==> src/rtl/burst_line_adapter.sv <==
// Adapts single-shot cache line requests to a beat-serial burst memory port.
// Optional BURST_ADAPTER_RADDR_CHECK_EN: drop read beats whose return address mismatches, flag err.
//
// state   | meaning
// IDLE    | waiting for a line read/write request
// RD_REQ  | issuing burst read command until memory accepts it
// RD_DATA | collecting BEATS return beats into the line buffer
// WR_DATA | presenting write beats, advancing on each accepted beat
// RESP    | one-cycle completion pulse to the requester
module burst_line_adapter #(
    parameter int ADDR_W = 32,
    parameter int BEAT_W = 64,
    parameter int BEATS  = 4
) (
    input  logic                     clk,
    input  logic                     rst,
    input  logic [ADDR_W-1:0]        dfp_addr,
    input  logic                     dfp_read,
    input  logic                     dfp_write,
    input  logic [BEAT_W*BEATS-1:0]  dfp_wdata,
    output logic [BEAT_W*BEATS-1:0]  dfp_rdata,
    output logic                     dfp_resp,
    output logic [ADDR_W-1:0]        bmem_addr,
    output logic                     bmem_read,
    output logic                     bmem_write,
    output logic [BEAT_W-1:0]        bmem_wdata,
    input  logic                     bmem_ready,
    input  logic [ADDR_W-1:0]        bmem_raddr,
    input  logic [BEAT_W-1:0]        bmem_rdata,
    input  logic                     bmem_rvalid,
    output logic                     err
);

    localparam int LINE_W = BEAT_W * BEATS;
    localparam int OFF_W  = $clog2(LINE_W / 8);
    localparam int CNT_W  = (BEATS > 1) ? $clog2(BEATS) : 1;
    localparam logic [CNT_W-1:0] LAST = CNT_W'(BEATS - 1);

    typedef enum logic [2:0] {
        IDLE    = 3'd0,
        RD_REQ  = 3'd1,
        RD_DATA = 3'd2,
        WR_DATA = 3'd3,
        RESP    = 3'd4
    } state_t;

    state_t              state;
    state_t              state_nx;
    logic [ADDR_W-1:0]   addr_q;
    logic [ADDR_W-1:0]   addr_aligned;
    logic [LINE_W-1:0]   wline_q;
    logic [LINE_W-1:0]   rbuf_q;
    logic [LINE_W-1:0]   rbuf_nx;
    logic [CNT_W-1:0]    cnt;
    logic [BEAT_W-1:0]   wbeat;
    logic                beat_ok;
    logic                unused_off;

    assign addr_aligned = {dfp_addr[ADDR_W-1:OFF_W], OFF_W'(0)};
    assign unused_off   = ^dfp_addr[OFF_W-1:0];

`ifdef BURST_ADAPTER_RADDR_CHECK_EN
    logic raddr_match;
    logic err_q;

    assign raddr_match = (bmem_raddr == addr_q);
    assign beat_ok     = (state == RD_DATA) && bmem_rvalid && raddr_match;

    always_ff @(posedge clk or posedge rst) begin
        if (rst) begin
            err_q <= 1'b0;
        end else if ((state == RD_DATA) && bmem_rvalid && !raddr_match) begin
            err_q <= 1'b1;
        end
    end

    assign err = err_q;
`else
    logic unused_raddr;

    assign unused_raddr = ^bmem_raddr;
    assign beat_ok      = (state == RD_DATA) && bmem_rvalid;
    assign err          = 1'b0;
`endif

    always_ff @(posedge clk or posedge rst) begin
        if (rst) begin
            state <= IDLE;
        end else begin
            state <= state_nx;
        end
    end

    always_comb begin
        state_nx = state;
        case (state)
            IDLE: begin
                if (dfp_write) begin
                    state_nx = WR_DATA;
                end else if (dfp_read) begin
                    state_nx = RD_REQ;
                end
            end
            RD_REQ: begin
                if (bmem_ready) begin
                    state_nx = RD_DATA;
                end
            end
            RD_DATA: begin
                if (beat_ok && (cnt == LAST)) begin
                    state_nx = RESP;
                end
            end
            WR_DATA: begin
                if (bmem_ready && (cnt == LAST)) begin
                    state_nx = RESP;
                end
            end
            RESP:    state_nx = IDLE;
            default: state_nx = IDLE;
        endcase
    end

    always_comb begin
        wbeat = '0;
        for (int i = 0; i < BEATS; i++) begin
            if (cnt == CNT_W'(i)) begin
                wbeat = wline_q[i*BEAT_W +: BEAT_W];
            end
        end
    end

    always_comb begin
        bmem_read  = 1'b0;
        bmem_write = 1'b0;
        bmem_wdata = '0;
        dfp_resp   = 1'b0;
        case (state)
            RD_REQ:  bmem_read = 1'b1;
            WR_DATA: begin
                bmem_write = 1'b1;
                bmem_wdata = wbeat;
            end
            RESP:    dfp_resp = 1'b1;
            default: ;
        endcase
    end

    assign bmem_addr = addr_q;

    // The final beat is merged combinationally so dfp_rdata updates only on a full line.
    always_comb begin
        rbuf_nx = rbuf_q;
        for (int i = 0; i < BEATS; i++) begin
            if (cnt == CNT_W'(i)) begin
                rbuf_nx[i*BEAT_W +: BEAT_W] = bmem_rdata;
            end
        end
    end

    always_ff @(posedge clk or posedge rst) begin
        if (rst) begin
            addr_q    <= '0;
            wline_q   <= '0;
            rbuf_q    <= '0;
            dfp_rdata <= '0;
            cnt       <= '0;
        end else begin
            case (state)
                IDLE: begin
                    cnt <= '0;
                    if (dfp_write) begin
                        addr_q  <= addr_aligned;
                        wline_q <= dfp_wdata;
                    end else if (dfp_read) begin
                        addr_q <= addr_aligned;
                    end
                end
                RD_REQ: cnt <= '0;
                RD_DATA: begin
                    if (beat_ok) begin
                        rbuf_q <= rbuf_nx;
                        cnt    <= cnt + 1'b1;
                        if (cnt == LAST) begin
                            dfp_rdata <= rbuf_nx;
                        end
                    end
                end
                WR_DATA: begin
                    if (bmem_ready) begin
                        cnt <= cnt + 1'b1;
                    end
                end
                default: ;
            endcase
        end
    end

endmodule

==> config.mk <==
export PLATFORM = ihp-sg13g2
export DESIGN_NAME = burst_line_adapter
export DESIGN_NICKNAME = d
export VERILOG_FILES = /design/src/rtl/burst_line_adapter.sv
export SDC_FILE = /design/constraint.sdc
export NUM_CORES = 2
export LEC_CHECK = 0
export BUFFER_PORTS_ARGS = -buffer_cell sg13g2_buf_2
export CORE_MARGIN = 20
export CORE_UTILIZATION = 29
export DETAILED_ROUTE_END_ITERATION = 6
export PLACE_DENSITY_LB_ADDON = 0.1
export SYNTH_ARGS = -nofsm -noshare
export SYNTH_HDL_FRONTEND = slang
export SYNTH_SLANG_ARGS = --single-unit
==> constraint.sdc <==
create_clock -name clk -period 17.75 [get_ports clk]
set_clock_uncertainty 0.05 [all_clocks]
set_input_delay 1.775 -clock clk [delete_from_list [all_inputs] [get_ports clk]]
set_output_delay 1.775 -clock clk [all_outputs]
set_load 0.005 [all_outputs]
==> results.yml <==
setup_path:
  cpLargestDelayFamily: "buffers and inverters"
  critical_path.endpoint_type: "output pin"
  critical_path_cell_list: "buf_1 -> buf_1 -> buf_1 -> buf_1 -> mux4_1 -> nor2b_1 -> buf_2"
  worstSetupStartpointType: "register"
  critPathMostFrequentCell: "sg13g2_buf_1"
  cpMaxStageDelayCell: "sg13g2_buf_1"
  cp_max_fo: 8
  largest_stage_delay_on_the_critical_path_ps: 460
  required_ps: 15930
  crit_buf_inv: 5
  crit_arrival_ps: 2480
  path_class: "register to output pin"
sta:
  fanout_violations: 1
  tightest_slew_ps: 588
  setup_tns_ps: 0
  finalSetupViolations: 0
  timing.final.hold_violations: 0
  post-route-period-util_pct: 24.3
  fmax_mhz: 232
  setup_repair_after_global_routing_missed_its_margin: "no"
  timing.final.max_slew_violations: 0
  finalWorstPathRequiredPeriod_ps: 4310
  hold_slack_ps: 257
  timing.max_slew.rel_slack_pct: 76.6
clocking:
  clock_tree.root_cell: "sg13g2_buf_16"
  cts-resized-gates: 0
  holdBufCountCts: 0
  h-tree-depth: 4
  clock_insertion_delay_at_the_later_pin_of_the_skew_report_ps: 360
  worst_setup_hold_path_clk_slew_ps: 20
  numClockSinks: 736
  max-clock-path-buffers: 3
  tritoncts.num_buffers: 109
  cts.repair_timing.setup_buffer_count: 0
  tritoncts: "done"
die:
  die-width_um: 480
  n_tap_cell: 0
  die-height_um: 480
  core-area_um2: 191000
  design.die.area_um2: 231000
  io-pin-count: 746
  initial_utilization_pct: 29.4
  rows: 115
logic_synthesis:
  yosys_warnings: 1
  number_of_synthesized_register_bits: 736
  syn_std_cell_area_um2: 56200
  synth_area_per_cell_um2: 30.9
  synth.mux.area_fraction_pct: 28.0
  simple_gate_fraction_of_synth_area_pct: 1.56
  synth_cell_type_count: 25
  yosysTopAreaCellShare_pct: 64.1
  compound_cell_area_share_of_the_yosys_netlist_pct: 0.0774
  synth_top_cells_by_area: "sg13g2_dfrbpq_1 64%, sg13g2_mux2_1 24%, sg13g2_mux4_1 4.3%"
  dominant_combinational_cell_family_by_area_after_synthesis: "multiplexers"
  syn_inst: 1819
  synth_seq_area_share_pct: 64.1
  yosys.area_share.xor_xnor_pct: 0
  synth_top_cell_by_area: "sg13g2_dfrbpq_1"
route:
  routed-via-count: 17200
  detailedRoute.firstPassIterationCount: 4
  wl_per_cell_um: 49.1
  detail_route.iter0.violations: 525
  drc: 0
  postRouteAntennaNets: 0
  routed_via_density: 6.32
  finalWirelength_um: 134000
finish:
  final_area_um2: 66200
  antenna_cells_inserted: 0
  layout.area.seq_um2: 36100
  drive_gt1_share_pct: 30.2
  design.final.nets: 3108
  nFillCells: 11600
  area.growth.synth_to_final_pct: 17.7
  footprint_of_the_multi_input_gates_um2: 16700
  util_after_layout_pct: 34.6
  finalNonFillerCells: 2720
placed_design:
  quantity_of_i_o_buffers_inserted_on_ports: 702
  dpl-instance-area_um2: 61100
  numPlacedInstances: 2607
  gp_congestion: 0.593
  post-dp-hpwl_um: 108000
pwr:
  net-switching-power_mw: 1.23
  power_report.internal_total_mw: 5.01
  clk_pwr_share_pct: 22.9
  leakagePower_nw: 8350
  vdd_ir_drop_max_mv: 0.737
  switching_share_pct: 19.7
  seq_power_share_pct: 56.4
  cellPowerDensity_nw_per_um2: 94.4
  combPwrFrac_pct: 20.8
worst_hold_path:
  min-delay-path-class: "register to register"
grt:
  number_of_global_route_vias_before_repair: 20200
  largest_net_degree_at_the_start_of_global_routing: 17
  grt.overflow.total: 0
  antenna_found_initial: 0
  grt_pass1_wl_um: 185000
  gr-usage-all-layers_pct: 7.32
status:
  failed_checks: "fanout limit"
  status: "finished, violations left"
job:
  max_cap_viol_count: 0
[synth_stat cells]
master and n:
sg13g2_nand2_1 4, sg13g2_and4_1 1, sg13g2_a21o_1 2, sg13g2_or2_1 2, sg13g2_nor3_2 1, sg13g2_mux2_1 733, sg13g2_buf_16 38, sg13g2_nand3_1 7
sg13g2_and3_2 1, sg13g2_buf_1 76, sg13g2_nor2_1 2, sg13g2_inv_1 5, sg13g2_buf_4 23, sg13g2_tielo 1, sg13g2_nor2b_1 66, sg13g2_mux4_1 64
sg13g2_buf_2 13, sg13g2_nor2b_2 3, sg13g2_buf_8 32, sg13g2_nand4_1 3, sg13g2_and2_1 2, sg13g2_o21ai_1 2, sg13g2_nor3_1 1, sg13g2_nand2_2 1
sg13g2_dfrbpq_1 736
[power by group through the flow]
| stage | registers [mW] | logic (mW) | clock network (mW) |
|---|---|---|---|
| after global placement | 3.54 | 1.33 | 0 |
| after CTS | 3.54 | 1.33 | 1.44 |
| after floorplan | 3.56 | 0.919 | 0 |
| after global routing | 3.59 | 1.41 | 1.50 |
| after detailed placement | 3.55 | 1.32 | 0 |
| final | 3.52 | 1.30 | 1.43 |
[worst register-to-register path, stage delays in order (launching register included)]
cell and delay [ps]:
sg13g2_dfrbpq_1 280, sg13g2_and2_1 170, sg13g2_and3_2 260, sg13g2_buf_1 270
sg13g2_buf_1 230, sg13g2_buf_1 230, sg13g2_buf_1 220, sg13g2_buf_1 190
sg13g2_buf_1 180, sg13g2_buf_1 190, sg13g2_buf_1 250, sg13g2_mux2_1 210
[placed cells by master, fill, tap and decap left out]
cell type and n:
sg13g2_a21o_1 2, sg13g2_and2_1 2, sg13g2_and3_2 1, sg13g2_and4_1 1, sg13g2_buf_1 263, sg13g2_buf_16 113
sg13g2_buf_2 702, sg13g2_dfrbpq_1 736, sg13g2_inv_1 5, sg13g2_mux2_1 733, sg13g2_mux4_1 64, sg13g2_nand2_1 4
sg13g2_nand2_2 1, sg13g2_nand3_1 7, sg13g2_nand4_1 3, sg13g2_nor2_1 2, sg13g2_nor2b_1 66, sg13g2_nor2b_2 3
sg13g2_nor3_1 1, sg13g2_nor3_2 1, sg13g2_o21ai_1 2, sg13g2_or2_1 2, sg13g2_tielo 6
[metrics by stage]
step                setup slack, ps  total power [mW]
floorplan                      3380              4.48
global placement              13240              4.86
detailed placement            13210              4.87
CTS                           13270              6.31
global route                  13140              6.50
finish                        13440              6.25
[logic make-up (layout without fill, tap and decap cells)]
family          after synthesis  after routing
buf+inv                     187           1083
mux                         797            797
simple gates                 94             94
flops                       736            736
other cells                   1              6
compound gates                4              4
[registers in the layout, indices dropped and copies added, names as in the netlist]
register / count
dfp_rdata: 256
wline_q: 256
rbuf_q: 192
bmem_addr: 27
state: 3
cnt: 2
[per-layer routing]
layer | global-route usage [%] | vias up | routed length (um)
Metal2 | 16.7 | 8223 | 68100
Metal5 | 0 | - | 10
Metal1 | - | 8913 | -
Metal3 | 12.9 | 57 | 64600
Metal4 | 0 | 4 | 872
[cell type report]
cell class	instances	area share, %
Tie cell	6	0.0658
Multi-Input combinational cell	895	25.2
Clock buffer	113	7.74
Inverter	5	0.0411
Sequential cell	736	54.5
Timing Repair Buffer	965	12.5
[worst paths after layout]
path                             endpoint         from  slack (ps)  depth (start not counted)
min reg2reg                dfp_rdata[139]  rbuf_q[139]         260                          1
min                        dfp_rdata[139]  rbuf_q[139]         260                          1
max in group asynchronous     rbuf_q[139]          rst       14050                         10
max                        bmem_wdata[49]       cnt[1]       13440                          7
min in group asynchronous    wline_q[109]          rst        1690                          2
max reg2reg                dfp_rdata[249]       cnt[1]       14900                         11
Power figures use the tool's default switching activity.
